<file path="src/rtl/mdio_phy_ctrl_if.sv">
// Command bus between the PHY control sequencer and the MDIO serial engine.
// One transaction is outstanding at a time: op_ena starts it, op_done ends it.
interface mdio_phy_ctrl_if;
  logic        op_ena;
  logic        op_rdwr;
  logic [4:0]  op_phya;
  logic [4:0]  op_rega;
  logic [15:0] op_din;
  logic [15:0] op_dout;
  logic        op_done;

  modport master (
    output op_ena, op_rdwr, op_phya, op_rega, op_din,
    input  op_dout, op_done
  );

  modport slave (
    input  op_ena, op_rdwr, op_phya, op_rega, op_din,
    output op_dout, op_done
  );
endinterface

</file>
<file path="src/rtl/mdio_phy_ctrl.sv">
// PHY bring-up, periodic BMSR polling and single-outstanding host register access,
// all sequenced onto one MDIO engine with a per-transaction timeout.
module mdio_phy_ctrl #(
  parameter logic [4:0]  PHY_ADDR  = 5'd0,
  parameter logic [15:0] ANAR_VAL  = 16'h01E1,
  parameter int unsigned POLL_DIV  = 32'd1_000_000,
  parameter int unsigned RST_POLLS = 16,
  parameter int unsigned TIMEOUT   = 32'd200_000
) (
  input  logic            clk,
  input  logic            rst_n,
  mdio_phy_ctrl_if.master op_if,
  input  logic            host_req_i,
  input  logic            host_rdwr_i,
  input  logic [4:0]      host_rega_i,
  input  logic [15:0]     host_din_i,
  output logic            host_ack_o,
  output logic [15:0]     host_dout_o,
  output logic            init_done_o,
  output logic            init_err_o,
  output logic            link_up_o,
  output logic            an_done_o,
  output logic            to_err_o
);

  typedef enum logic [2:0] {
    StRstWr, StRstRd, StAnarWr, StAnWr, StIdle, StHost, StPoll, StWait
  } state_e;

  state_e      state_q, ctx_q;
  logic        op_ena_q, op_rdwr_q;
  logic [4:0]  op_phya_q, op_rega_q;
  logic [15:0] op_din_q;
  logic        h_rdwr_q;
  logic [4:0]  h_rega_q;
  logic [15:0] h_din_q;
  logic        host_ack_q;
  logic [15:0] host_dout_q;
  logic        init_done_q, init_err_q, link_up_q, an_done_q, to_err_q;
  logic [31:0] to_cnt_q, poll_cnt_q;
  logic [4:0]  rst_cnt_q;

  logic        iss_rdwr;
  logic [4:0]  iss_rega;
  logic [15:0] iss_din;
  logic        done, tmo, poll_hit;
  logic [15:0] dout;

  assign done     = op_if.op_done;
  assign dout     = op_if.op_dout;
  assign tmo      = !op_if.op_done && (to_cnt_q == TIMEOUT - 1);
  assign poll_hit = (poll_cnt_q == POLL_DIV - 1);

  // Fields of the transaction launched from each issuing state.
  always_comb begin
    iss_rdwr = 1'b0;
    iss_rega = 5'd0;
    iss_din  = 16'h0000;
    case (state_q)
      StRstWr:  begin iss_rdwr = 1'b1; iss_din = 16'h8000; end
      StAnarWr: begin iss_rdwr = 1'b1; iss_rega = 5'd4; iss_din = ANAR_VAL; end
      StAnWr:   begin iss_rdwr = 1'b1; iss_din = 16'h1200; end
      StHost:   begin iss_rdwr = h_rdwr_q; iss_rega = h_rega_q; iss_din = h_din_q; end
      StPoll:   iss_rega = 5'd1;
      default:  ;
    endcase
  end

  always_ff @(posedge clk or negedge rst_n) begin
    if (!rst_n) begin
      state_q     <= StRstWr;
      ctx_q       <= StRstWr;
      op_ena_q    <= 1'b0;
      op_rdwr_q   <= 1'b0;
      op_phya_q   <= 5'd0;
      op_rega_q   <= 5'd0;
      op_din_q    <= 16'h0000;
      h_rdwr_q    <= 1'b0;
      h_rega_q    <= 5'd0;
      h_din_q     <= 16'h0000;
      host_ack_q  <= 1'b0;
      host_dout_q <= 16'h0000;
      init_done_q <= 1'b0;
      init_err_q  <= 1'b0;
      link_up_q   <= 1'b0;
      an_done_q   <= 1'b0;
      to_err_q    <= 1'b0;
      to_cnt_q    <= 32'd0;
      poll_cnt_q  <= 32'd0;
      rst_cnt_q   <= 5'd0;
    end else begin
      op_ena_q   <= 1'b0;
      host_ack_q <= 1'b0;
      op_phya_q  <= PHY_ADDR;
      case (state_q)
        StIdle: begin
          if (host_req_i) begin
            h_rdwr_q <= host_rdwr_i;
            h_rega_q <= host_rega_i;
            h_din_q  <= host_din_i;
            state_q  <= StHost;
            // A poll that expires together with a host request waits at its limit.
            if (!poll_hit) poll_cnt_q <= poll_cnt_q + 32'd1;
          end else if (poll_hit) begin
            poll_cnt_q <= 32'd0;
            state_q    <= StPoll;
          end else begin
            poll_cnt_q <= poll_cnt_q + 32'd1;
          end
        end
        StWait: begin
          if (done || tmo) begin
            state_q <= StIdle;
            if (tmo) begin
              to_err_q <= 1'b1;
              if (!(ctx_q inside {StHost, StPoll})) init_err_q <= 1'b1;
            end
            case (ctx_q)
              StRstWr:  if (!tmo) state_q <= StRstRd;
              StRstRd: begin
                if (!tmo) begin
                  if (!dout[15]) begin
                    state_q <= StAnarWr;
                  end else if (rst_cnt_q != 5'(RST_POLLS - 1)) begin
                    rst_cnt_q <= rst_cnt_q + 5'd1;
                    state_q   <= StRstRd;
                  end else begin
                    init_err_q <= 1'b1;
                  end
                end
              end
              StAnarWr: if (!tmo) state_q <= StAnWr;
              StAnWr:   if (!tmo) init_done_q <= 1'b1;
              StHost: begin
                host_ack_q <= 1'b1;
                if (tmo)            host_dout_q <= 16'hFFFF;
                else if (!h_rdwr_q) host_dout_q <= dout;
              end
              StPoll: begin
                if (tmo) begin
                  link_up_q <= 1'b0;
                end else begin
                  link_up_q <= dout[2];
                  an_done_q <= dout[5];
                end
              end
              default: ;
            endcase
          end else begin
            to_cnt_q <= to_cnt_q + 32'd1;
          end
        end
        default: begin
          op_ena_q  <= 1'b1;
          op_rdwr_q <= iss_rdwr;
          op_rega_q <= iss_rega;
          op_din_q  <= iss_din;
          ctx_q     <= state_q;
          to_cnt_q  <= 32'd0;
          state_q   <= StWait;
        end
      endcase
    end
  end

  assign op_if.op_ena  = op_ena_q;
  assign op_if.op_rdwr = op_rdwr_q;
  assign op_if.op_phya = op_phya_q;
  assign op_if.op_rega = op_rega_q;
  assign op_if.op_din  = op_din_q;
  assign host_ack_o    = host_ack_q;
  assign host_dout_o   = host_dout_q;
  assign init_done_o   = init_done_q;
  assign init_err_o    = init_err_q;
  assign link_up_o     = link_up_q;
  assign an_done_o     = an_done_q;
  assign to_err_o      = to_err_q;

endmodule

</file>
<file path="src/flat_wrapper.sv">
// flat-port wrapper written by rule: the top's interface ports become plain ports
module mdio_phy_ctrl_flat 
#(
  parameter logic [4:0]  PHY_ADDR  = 5'd0,
  parameter logic [15:0] ANAR_VAL  = 16'h01E1,
  parameter int unsigned POLL_DIV  = 32'd1_000_000,
  parameter int unsigned RST_POLLS = 16,
  parameter int unsigned TIMEOUT   = 32'd200_000
)
  (clk, rst_n, host_req_i, host_rdwr_i, host_rega_i, host_din_i, host_ack_o, host_dout_o, init_done_o, init_err_o, link_up_o, an_done_o, to_err_o, op_if_op_ena, op_if_op_rdwr, op_if_op_phya, op_if_op_rega, op_if_op_din, op_if_op_dout, op_if_op_done);
  mdio_phy_ctrl_if op_if_i ();
  input  logic clk;
  input  logic rst_n;
  input  logic host_req_i;
  input  logic host_rdwr_i;
  input  logic [4:0] host_rega_i;
  input  logic [15:0] host_din_i;
  output logic host_ack_o;
  output logic [15:0] host_dout_o;
  output logic init_done_o;
  output logic init_err_o;
  output logic link_up_o;
  output logic an_done_o;
  output logic to_err_o;
  output wire logic [$bits(op_if_i.op_ena)-1:0] op_if_op_ena;
  output wire logic [$bits(op_if_i.op_rdwr)-1:0] op_if_op_rdwr;
  output wire logic [$bits(op_if_i.op_phya)-1:0] op_if_op_phya;
  output wire logic [$bits(op_if_i.op_rega)-1:0] op_if_op_rega;
  output wire logic [$bits(op_if_i.op_din)-1:0] op_if_op_din;
  input wire logic [$bits(op_if_i.op_dout)-1:0] op_if_op_dout;
  input wire logic [$bits(op_if_i.op_done)-1:0] op_if_op_done;
  assign op_if_op_ena = op_if_i.op_ena;
  assign op_if_op_rdwr = op_if_i.op_rdwr;
  assign op_if_op_phya = op_if_i.op_phya;
  assign op_if_op_rega = op_if_i.op_rega;
  assign op_if_op_din = op_if_i.op_din;
  assign op_if_i.op_dout = op_if_op_dout;
  assign op_if_i.op_done = op_if_op_done;
  mdio_phy_ctrl #(.PHY_ADDR(PHY_ADDR), .ANAR_VAL(ANAR_VAL), .POLL_DIV(POLL_DIV), .RST_POLLS(RST_POLLS), .TIMEOUT(TIMEOUT)) u_core (.clk(clk), .rst_n(rst_n), .op_if(op_if_i), .host_req_i(host_req_i), .host_rdwr_i(host_rdwr_i), .host_rega_i(host_rega_i), .host_din_i(host_din_i), .host_ack_o(host_ack_o), .host_dout_o(host_dout_o), .init_done_o(init_done_o), .init_err_o(init_err_o), .link_up_o(link_up_o), .an_done_o(an_done_o), .to_err_o(to_err_o));
endmodule
</file>
<file path="config.mk">
export PLATFORM = ihp-sg13g2
export DESIGN_NAME = mdio_phy_ctrl_flat
export DESIGN_NICKNAME = d
export VERILOG_FILES = /design/src/rtl/mdio_phy_ctrl_if.sv /design/src/rtl/mdio_phy_ctrl.sv /design/src/flat_wrapper.sv
export SDC_FILE = /design/constraint.sdc
export NUM_CORES = 1
export LEC_CHECK = 0
export BUFFER_PORTS_ARGS = -buffer_cell sg13g2_buf_2
export CORE_ASPECT_RATIO = 0.5
export CORE_UTILIZATION = 35
export CTS_CLUSTER_DIAMETER = 80
export CTS_CLUSTER_SIZE = 4
export DETAILED_ROUTE_END_ITERATION = 8
export GPL_TIMING_DRIVEN = 0
export SLEW_MARGIN = 20
export SYNTH_ARGS = -nofsm -noshare
export SYNTH_HDL_FRONTEND = slang
export SYNTH_SLANG_ARGS = --single-unit
</file>
<file path="constraint.sdc">
create_clock -name clk -period 4.5 [get_ports clk]
set_clock_uncertainty 0.1 [all_clocks]
set_input_delay 0.9 -clock clk [delete_from_list [all_inputs] [get_ports clk]]
set_output_delay 0.9 -clock clk [all_outputs]
set_load 0.01 [all_outputs]
</file>
==> impl_metrics.yaml, run 1 <==
global_routing:
  grt_overflow_total: 0
  grt_pass1_wl_mm: 37.8
  grt_max_degree: 17
  grt_antenna_before_repair: 0
  track_usage_pct: 6.26
  grt_pass1_vias: 5674
drt:
  ant_nets: 0
  vias_per_cell: 6.13
  wl_metal3_mm: 9.23
  wl_metal4_um: 468
  wl_per_cell_um: 26.9
  wl_metal2_mm: 13.8
  drc: 0
  dr_total_vias: 5369
  first_pass_iters: 4
  drt-total-wl_mm: 23.5
  drt_iter0_drc: 330
cells_and_area:
  drive_gt1_share_pct: 18.4
  area_delta_synth_final_pct: 22.2
  final.fill_count: 1985
  final_nets: 906
  diodes: 0
timing:
  period_share_pct: 51.1
  hold_viol_final: 0
  tns_ns: 0
  fmax_mhz: 435
  report.final.setup_viol: 0
  rsz0062_at_grt: "false"
  timing.final.ws_setup_ns: 2.20
  slew_viol_final: 0
  timing.hold.ws_ns: 0.177
  worst_pin_slew_ns: 0.314
  min_period_ns: 2.30
  drv_fanout: 1
  max_slew_margin_pct: 87.5
floorplanning:
  die_h_um: 168
  pin_count: 92
  num_rows: 34
  core_um2: 34100
  dieArea_um2: 50500
  tap_cells: 0
  die_w_um: 301
  start_util_pct: 36.3
critical_path:
  crit_type: "primary input to register"
  crit_fanout: 8
  cp-start-kind: "primary input"
  crit_family: "simple AND/OR/NAND/NOR gates"
  cp.buffers_inverters: 5
  cp_slowest_cell: "nand4_1"
  worstPathCellList: "buf_2 -> nor4_2 -> nand4_1 -> nor3_1 -> buf_2 -> buf_1 -> buf_2 -> buf_1 -> nor2_1 -> o21ai_1 -> nand3_1"
  endpoint_kind: "register"
  arrival_ns: 2.44
  required_ns: 4.64
  path_common_cell: "buf_2"
  critPathMaxStageDelay_ns: 0.24
power_and_ir_drop:
  netSwitchingPower_w: 0.00104
  pwr-share-comb_pct: 18.0
  swShare_pct: 22.7
  total_leakage_power_nw: 1290
  peakVddDrop_mv: 3.63
  power_density_nw_per_um2: 304
  seq_power_share_pct: 48.9
  power.internal_w: 0.00355
  pwr-share-clk_pct: 33.1
synthesis:
  synth.ff_latch_count: 142
  synth_ff_type: "dfrbpq_1"
  synth.distinct_cells: 31
  ys_warn_count: 1
  syn-cell-area_um2: 12400
  syn_inst: 674
  synth.avg_cell_area_um2: 18.4
  yosysSeqAreaShare_pct: 56.2
run:
  drv_cap: 0
clock_network:
  cts_made_buffers: 49
  cts_resized: 0
  clock_latency_ns: 0.37
  clk_pin_slew_worst_paths_ns: 0.03
  cts_setup_buffers: 0
  clock-sinks: 142
  clockBufferDepth: 3
  cts_tree: "done"
  hold_buffers: 0
  cts_root_buf: "buf_8"
  htree_levels: 5
placed_design:
  gp_congestion: 0.458
  dpl_worst_slack_ns: 1.85
  dp.final_hpwl_mm: 17.7
  io_buffers: 86
outcome:
  violations: "max-fanout violations"
  status: "complete, but fails checks"
worst_hold_path:
  hp-class: "register to register"
==> worst paths after layout <==
check,startpoint,endpoint,slack [ns],cells after the start
max,op_if_op_done,u_core.state_q[0],2.20,11
min,u_core.rst_cnt_q[4],u_core.rst_cnt_q[4],0.18,2
max reg2reg,u_core.state_q[2],u_core.to_cnt_q[14],2.38,13
min reg2reg,u_core.rst_cnt_q[4],u_core.rst_cnt_q[4],0.18,2
max in group asynchronous,rst_n,u_core.op_if.op_rega[1],2.56,5
min in group asynchronous,rst_n,u_core.to_cnt_q[31],0.89,2
==> Yosys cell counts (2+ instances only) <==
library cell  count  area, um^2
nand3_1          29         263
buf_1            33         240
dfrbpq_1        142        6960
and3_1            8         102
nor4_2            9         196
nor2b_1           6        54.4
buf_4             2        29.0
nor4_1           12         131
and2_1           17         154
or2_1             6        54.4
nor3_2            3        49.0
o21ai_1          27         245
nor3_1           30         272
inv_1            49         267
and4_1            8         116
mux2_1           38         689
a22oi_1          23         250
nor2_1           57         414
a21oi_1          33         299
xor2_1           11         160
buf_2            10        90.7
a21o_1            9         114
nand2b_1          8        72.6
nand4_1          24         261
xnor2_1          39         566
nand2_1          36         261
==> flip-flops by register name (all words and copies together), names as in the netlist, 5 cells and up <==
name / flops
u_core.h_din_q: 16
u_core.h_rega_q: 5
u_core.host_dout_o: 16
u_core.op_if.op_din: 16
u_core.op_if.op_rega: 5
u_core.poll_cnt_q: 32
u_core.rst_cnt_q: 5
u_core.to_cnt_q: 32
==> cell type report <==
cell class                      instances  area [um^2]  area share [%]
Sequential cell                       142         6960            46.0
Multi-Input combinational cell        436         4760            31.5
Clock buffer                           49         1500            9.95
Timing Repair Buffer                  135         1140            7.51
Buffer                                 46          383            2.53
Inverter                               49          267            1.76
Clock inverter                         14         76.2           0.504
Tie cell                                5         36.3           0.240
==> power groups by stage <==
stage / combinational (W) / clock, W / sequential [W]
6_report: 0.000828 / 0.00152 / 0.00224
5_1_grt: 0.000920 / 0.00160 / 0.00227
4_1_cts: 0.000834 / 0.00153 / 0.00225
3_5_place_dp: 0.000828 / 0 / 0.00226
3_3_place_gp: 0.000762 / 0 / 0.00225
2_1_floorplan: 0.000455 / 0 / 0.00226
==> cells in the final DEF, fill, tap and decap left out, drive strengths merged <==
cell and count:
dfrbpq 142, nand3b 1, a221oi 1, nor2 58, nand4 24, and4 8, nand2b 8, and3 8
and2 17, nand3 29, xnor2 39, buf 230, a21oi 33, nor3 33, tielo 5, xor2 11
or2 6, a21o 9, o21ai 27, nor2b 6, nor4 21, nand2 36, inv 63, a22oi 23
mux2 38
==> metrics by stage <==
stage | cells | instance area, um^2 | utilization (%) | total power (W)
after global placement | 764 | 13200 | 38.7 | 0.00301
after CTS | 876 | 15100 | 44.3 | 0.00461
after global routing | 876 | 15100 | 44.3 | 0.00479
final | 876 | 15100 | 44.3 | 0.00459
after detailed placement | 813 | 13500 | 39.7 | 0.00308
after floorplan | 678 | 12400 | - | 0.00271
==> per-layer routing <==
metal / part of all wire [%] / global-route usage [%]
Metal2: 59 / 16.6
Metal3: 39 / 9.17
Metal4: 2.0 / 0.0254
Metal5: 0 / 0
==> cells by family (layout without fill, tap and decap cells) <==
group,after synthesis,count (layout),synth area share (%)
other cells,1,5,0.0586
simple gates,255,255,19.6
compound gates,93,93,7.46
flops,142,142,56.2
buf+inv,95,293,5.25
mux,38,38,5.57
xor+xnor,50,50,5.86
==> worst min-delay path, stage by stage (launching register included) <==
cell	delay (ns)
dfrbpq_1	0.17
o21ai_1	0.04
inv_1	0.03
Power figures use the tool's default switching activity.
==> inputs of run 2 (changes only) <==
==> constraint.sdc (replaced) <==
create_clock -name clk -period 1.94 [get_ports clk]
set_clock_uncertainty 0.1 [all_clocks]
set_input_delay 0.388 -clock clk [delete_from_list [all_inputs] [get_ports clk]]
set_output_delay 0.388 -clock clk [all_outputs]
set_load 0.01 [all_outputs]
==> run 2 against run 1 <==
- highest routed layer unchanged
- critical path type is now register to register
- final cell count increased by 0.23%
- the flow still finishes with violations (max-fanout violations)
- sequential share of layout area shrank 0.13 points
- sequential power is 130% higher
==> impl_metrics.yaml, run 2 (synthesis results as in run 1) <==
drt:
  drt_iter0_drc: 310
  wl_per_cell_um: 26.8
  vias_per_cell: 6.10
  first_pass_iters: 4
  drt-total-wl_mm: 23.6
  ant_nets: 0
  dr_total_vias: 5353
  drc: 0
critical_path:
  worstPathCellList: "nor4_2 -> nand4_1 -> nor3_2 -> buf_2 -> buf_1 -> buf_1 -> buf_1 -> nor2_1 -> o21ai_1"
  path_common_cell: "buf_1"
  cp_slowest_cell: "nand4_1"
  r2r-start: "u_core.to_cnt_q[14]"
  endpoint_kind: "register"
  reg2reg_depth: 9
  r2r_slack_ns: 0.17
  critPathMaxStageDelay_ns: 0.24
  cp-start-kind: "register"
  r2r-end: "u_core.host_dout_o[2]"
  crit_fanout: 8
  crit_type: "register to register"
  arrival_ns: 1.90
  required_ns: 2.07
clock_network:
  cts_tree: "done"
  cts_root_buf: "buf_8"
  cts_made_buffers: 49
  clockBufferDepth: 3
  clock_latency_ns: 0.37
  clk_pin_slew_worst_paths_ns: 0.02
  clock-sinks: 142
  htree_levels: 5
power_and_ir_drop:
  peakVddDrop_mv: 8.43
  power_density_nw_per_um2: 704
  total_leakage_power_nw: 1290
  finalPower_w: 0.0107
global_routing:
  grt_max_degree: 17
  track_usage_pct: 6.26
  grt_pass1_vias: 5677
  grt_antenna_before_repair: 0
  grt_pass1_wl_mm: 37.8
  grt_overflow_total: 0
timing:
  max_slew_margin_pct: 87.5
  period_share_pct: 91.1
  rsz0062_at_grt: "false"
  report.final.setup_viol: 0
  worst_pin_slew_ns: 0.314
  hold_viol_final: 0
  drv_fanout: 1
  fmax_mhz: 566
  min_period_ns: 1.77
  slew_viol_final: 0
  timing.final.ws_setup_ns: 0.172
  tns_ns: 0
floorplanning:
  die_h_um: 168
  dieArea_um2: 50500
  tap_cells: 0
  num_rows: 34
  pin_count: 92
  die_w_um: 301
  core_um2: 34100
  start_util_pct: 36.3
cells_and_area:
  stdcell_count: 878
  area_delta_synth_final_pct: 22.5
  final_nets: 908
  layout_common_cells: "dfrbpq_1, buf_2, buf_1"
  diodes: 0
  reg_top3: "u_core.poll_cnt_q: 32 flops, u_core.to_cnt_q: 32 flops"
  layout_commonest_cell: "dfrbpq_1"
  final.fill_count: 1986
  drive_gt1_share_pct: 19.4
outcome:
  violations: "max-fanout violations"
  status: "complete, but fails checks"
run:
  drv_cap: 0
worst_hold_path:
  holdPathEnd: "u_core.host_dout_o[3]"
  hp-class: "primary input to register"
  hold_path_startpoint: "op_if_op_dout[3]"
  hold_depth: 3
placed_design:
  dp.final_hpwl_mm: 17.7
  dpl_worst_slack_ns: -0.203
  io_buffers: 86
  gp_congestion: 0.458
  placed_cells: 813
-- run 2: changes by cell type in the layout (fill, tap and decap cells not counted) --
cell | previous run | this run
buf_1 | 82 | 76
buf_2 | 96 | 103
buf_4 | 2 | 3
nor3_1 | 30 | 29
nor3_2 | 3 | 4
-- run 2: final cells by class --
| class | instances | area (um^2) | area share, % |
|---|---|---|---|
| Buffer | 46 | 383 | 2.52 |
| Clock buffer | 49 | 1500 | 9.92 |
| Clock inverter | 14 | 76.2 | 0.503 |
| Inverter | 49 | 267 | 1.76 |
| Multi-Input combinational cell | 436 | 4770 | 31.5 |
| Sequential cell | 142 | 6960 | 45.9 |
| Tie cell | 5 | 36.3 | 0.239 |
| Timing Repair Buffer | 137 | 1170 | 7.72 |
-- run 2: stage by stage --
stage | instance area (um^2) | hold slack [ns] | utilization, %
3_3_place_gp | 13200 | 0.162 | 38.7
5_1_grt | 15200 | 0.0681 | 44.4
4_1_cts | 15100 | 0.0888 | 44.3
6_report | 15200 | 0.108 | 44.4
2_1_floorplan | 12400 | 0.152 | -
3_5_place_dp | 13500 | 0.169 | 39.7
-- run 2: report_power, final --
group	switching [W]	total (W)	internal, W
logic	0.00108	0.00194	0.000858
clock network	0.00106	0.00352	0.00246
registers	0.000278	0.00521	0.00493
total	0.00242	0.0107	0.00825
-- run 2: how the worst max path moves through the flow --
stage	from	endpoint	slack [ns]	cells after the start
after global placement	rst_n	u_core.host_dout_o[11]	-0.55	1
after detailed placement	op_if_op_done	u_core.state_q[0]	-0.20	11
final	u_core.to_cnt_q[14]	u_core.host_dout_o[2]	0.17	9
after CTS	u_core.state_q[0]	u_core.to_cnt_q[14]	0.01	12
after floorplan	op_if_op_done	u_core.to_cnt_q[10]	0.31	6
after global routing	u_core.to_cnt_q[14]	u_core.host_dout_o[2]	0.005	9
-- run 2: timing repair --
item,4_1_cts,5_1_grt
setup buffers,0,2
endpoints found under the setup margin,9,32
gates resized for setup,3,6
cloned,0,0
endpoints found under the hold margin,0,0
hold buffers,0,0
pin swaps,0,2
-- run 2: layer usage --
metal   vias to the layer above  wire (um)  global-route usage [%]
Metal2                     2447      13800                    16.6
Metal3                       86       9210                    9.17
Metal5                        -          0                       0
Metal4                        0        530                  0.0254
Metal1                     2820          -                       -
-- run 2: critical path: cells and delay by family, from the launching register on --
family / cells / cell delay [ns]
and+or+nand+nor: 4 / 0.63
buffers and inverters: 4 / 0.61
DFF: 1 / 0.21
AOI/OAI and AO/OA: 1 / 0.09
==> inputs of run 3 (changes only) <==
--- a/config.mk
+++ b/config.mk
@@ -5,6 +5,7 @@
 export SDC_FILE = /design/constraint.sdc
 export NUM_CORES = 1
 export LEC_CHECK = 0
+export ABC_CLOCK_PERIOD_IN_PS = 1940
 export BUFFER_PORTS_ARGS = -buffer_cell sg13g2_buf_2
 export CORE_ASPECT_RATIO = 0.5
 export CORE_UTILIZATION = 35
==> constraint.sdc (replaced) <==
create_clock -name clk -period 1.94 [get_ports clk]
set_clock_uncertainty 0.1 [all_clocks]
set_input_delay 0.291 -clock clk [delete_from_list [all_inputs] [get_ports clk]]
set_output_delay 0.291 -clock clk [all_outputs]
set_load 0.01 [all_outputs]
==> run 3 against run 2 <==
- the flow still finishes with violations (max-fanout violations)
- sequential power about the same
- worst hold slack got worse by 0.087 ns
- sequential share of layout area down 1.3 points
- combinational power is 3% higher
- via count increased by 2.4%
- fmax decreased by 1.1%
- final cell count rose by 3.1%
- wire length increased by 2.1%
- flip-flop and latch count stayed put
- core utilization increased by 1.3 points
- global-route usage rose by 0.053 points
- critical path depth increased by 4
- critical path type unchanged
- largest power group unchanged
- highest routed layer unchanged
==> impl_metrics.yaml, run 3 (synthesis results as in run 1) <==
timing:
  tns_ns: 0
  max_slew_margin_pct: 87.5
  fmax_mhz: 560
  rsz0062_at_grt: "false"
  timing.hold.ws_ns: 0.0205
  worst_pin_slew_ns: 0.314
  period_share_pct: 92.1
  report.final.setup_viol: 0
  min_period_ns: 1.79
  slew_viol_final: 0
  drv_fanout: 1
  hold_viol_final: 0
worst_hold_path:
  hold_depth: 3
  hold_path_startpoint: "op_if_op_dout[4]"
  hp-class: "primary input to register"
critical_path:
  cp_slowest_cell: "dfrbpq_1"
  r2r-start: "u_core.state_q[2]"
  critPathMaxStageDelay_ns: 0.17
  crit_type: "register to register"
  required_ns: 2.08
  reg2reg_depth: 13
  worstPathCellList: "buf_2 -> buf_2 -> inv_1 -> nor2_1 -> buf_2 -> buf_2 -> inv_1 -> buf_2 -> buf_1 -> buf_4 -> buf_2 -> buf_2 -> nor2_1"
  crit_fanout: 8
  endpoint_kind: "register"
  path_common_cell: "buf_2"
  cp-startpoint: "u_core.state_q[2]"
  arrival_ns: 1.93
  cp-start-kind: "register"
drt:
  drt_iter0_drc: 290
  wl_metal4_um: 439
  wl_per_cell_um: 26.6
  drt-total-wl_mm: 24.0
  dr_total_vias: 5484
  vias_per_cell: 6.06
  top_layer: "Metal4"
  drc: 0
  ant_nets: 0
  wl_metal2_mm: 14.2
  first_pass_iters: 4
  wl_metal3_mm: 9.36
placed_design:
  io_buffers: 86
  gp_congestion: 0.458
  dp.final_hpwl_mm: 17.7
cells_and_area:
  reg_top3: "u_core.poll_cnt_q: 32 flops, u_core.to_cnt_q: 32 flops"
  utilization_pct: 45.7
  diodes: 0
  layout_commonest_cell: "dfrbpq_1"
  drive_gt1_share_pct: 18.8
  final_nets: 935
  layout_common_cells: "dfrbpq_1, buf_2, buf_1"
  area_delta_synth_final_pct: 26.1
clock_network:
  cts_made_buffers: 49
  clock-sinks: 142
  clock_latency_ns: 0.37
  htree_levels: 5
  cts_tree: "done"
  cts_root_buf: "buf_8"
  clockBufferDepth: 3
  clk_pin_slew_worst_paths_ns: 0.02
floorplanning:
  start_util_pct: 36.3
  core_um2: 34100
  die_w_um: 301
  die_h_um: 168
  num_rows: 34
  dieArea_um2: 50500
  tap_cells: 0
  pin_count: 92
power_and_ir_drop:
  total_leakage_power_nw: 1270
  power_density_nw_per_um2: 687
  peakVddDrop_mv: 7.64
outcome:
  status: "complete, but fails checks"
  violations: "max-fanout violations"
global_routing:
  track_usage_pct: 6.32
  grt_max_degree: 17
  grt_pass1_vias: 5733
  grt_antenna_before_repair: 0
  grt_overflow_total: 0
  grt_pass1_wl_mm: 38.1
run:
  drv_cap: 0
## run 3: metrics by stage
stage / area [um^2] / power [W] / instances / setup slack (ns)
3_3_place_gp: 13200 / 0.00699 / 764 / -0.449
2_1_floorplan: 12400 / 0.00629 / 678 / 0.402
5_1_grt: 15600 / 0.0112 / 905 / 0.00459
3_5_place_dp: 13500 / 0.00715 / 813 / -0.170
4_1_cts: 15300 / 0.0107 / 889 / 0.0147
6_report: 15600 / 0.0107 / 905 / 0.153
## run 3: report_power, final
group,switching [W],internal (W),total [W]
combinational,0.00110,0.000887,0.00199
clock,0.00106,0.00246,0.00352
sequential,0.000280,0.00493,0.00521
## run 3: repair_timing
action                                  in CTS  in global routing
pin swaps                                    0                  2
endpoints found under the setup margin       9                 32
hold buffers                                13                 14
gates resized for setup                      3                  6
setup buffers                                0                  2
endpoints found under the hold margin       13                 14
## run 3: per-layer routing
layer   global-route usage, %  up-vias
Metal5                      0        -
Metal4                 0.0254        0
Metal3                   9.23       86
Metal2                   16.8     2529
Metal1                      -     2869
## run 3: final cells by class
type                    instances  area (um^2)
plain buffers                  46          383
clock buffers                  49         1500
clock inverters                14         76.2
fillers                      1952        18500
inverters                      49          267
multi-input cells             436         4770
flip-flops and latches        142         6960
tie cells                       5         36.3
repair buffers                164         1610
## run 3: path summary, 6_finish.rpt
check,slack (ns),end
worst max-delay path,0.15,u_core.to_cnt_q[22]
worst min-delay path,0.02,u_core.host_dout_o[4]
worst max register to register,0.15,u_core.to_cnt_q[22]
worst min register to register,0.18,u_core.rst_cnt_q[4]
max in group asynchronous,0.61,u_core.op_if.op_rega[1]
min in group asynchronous,0.27,u_core.to_cnt_q[31]
## run 3: worst max-delay path, delay by kind of cell (launching register included)
kind,cells,cell delay (ns)
buffers and inverters,11,1.24
and+or+nand+nor,2,0.15
DFF,1,0.17
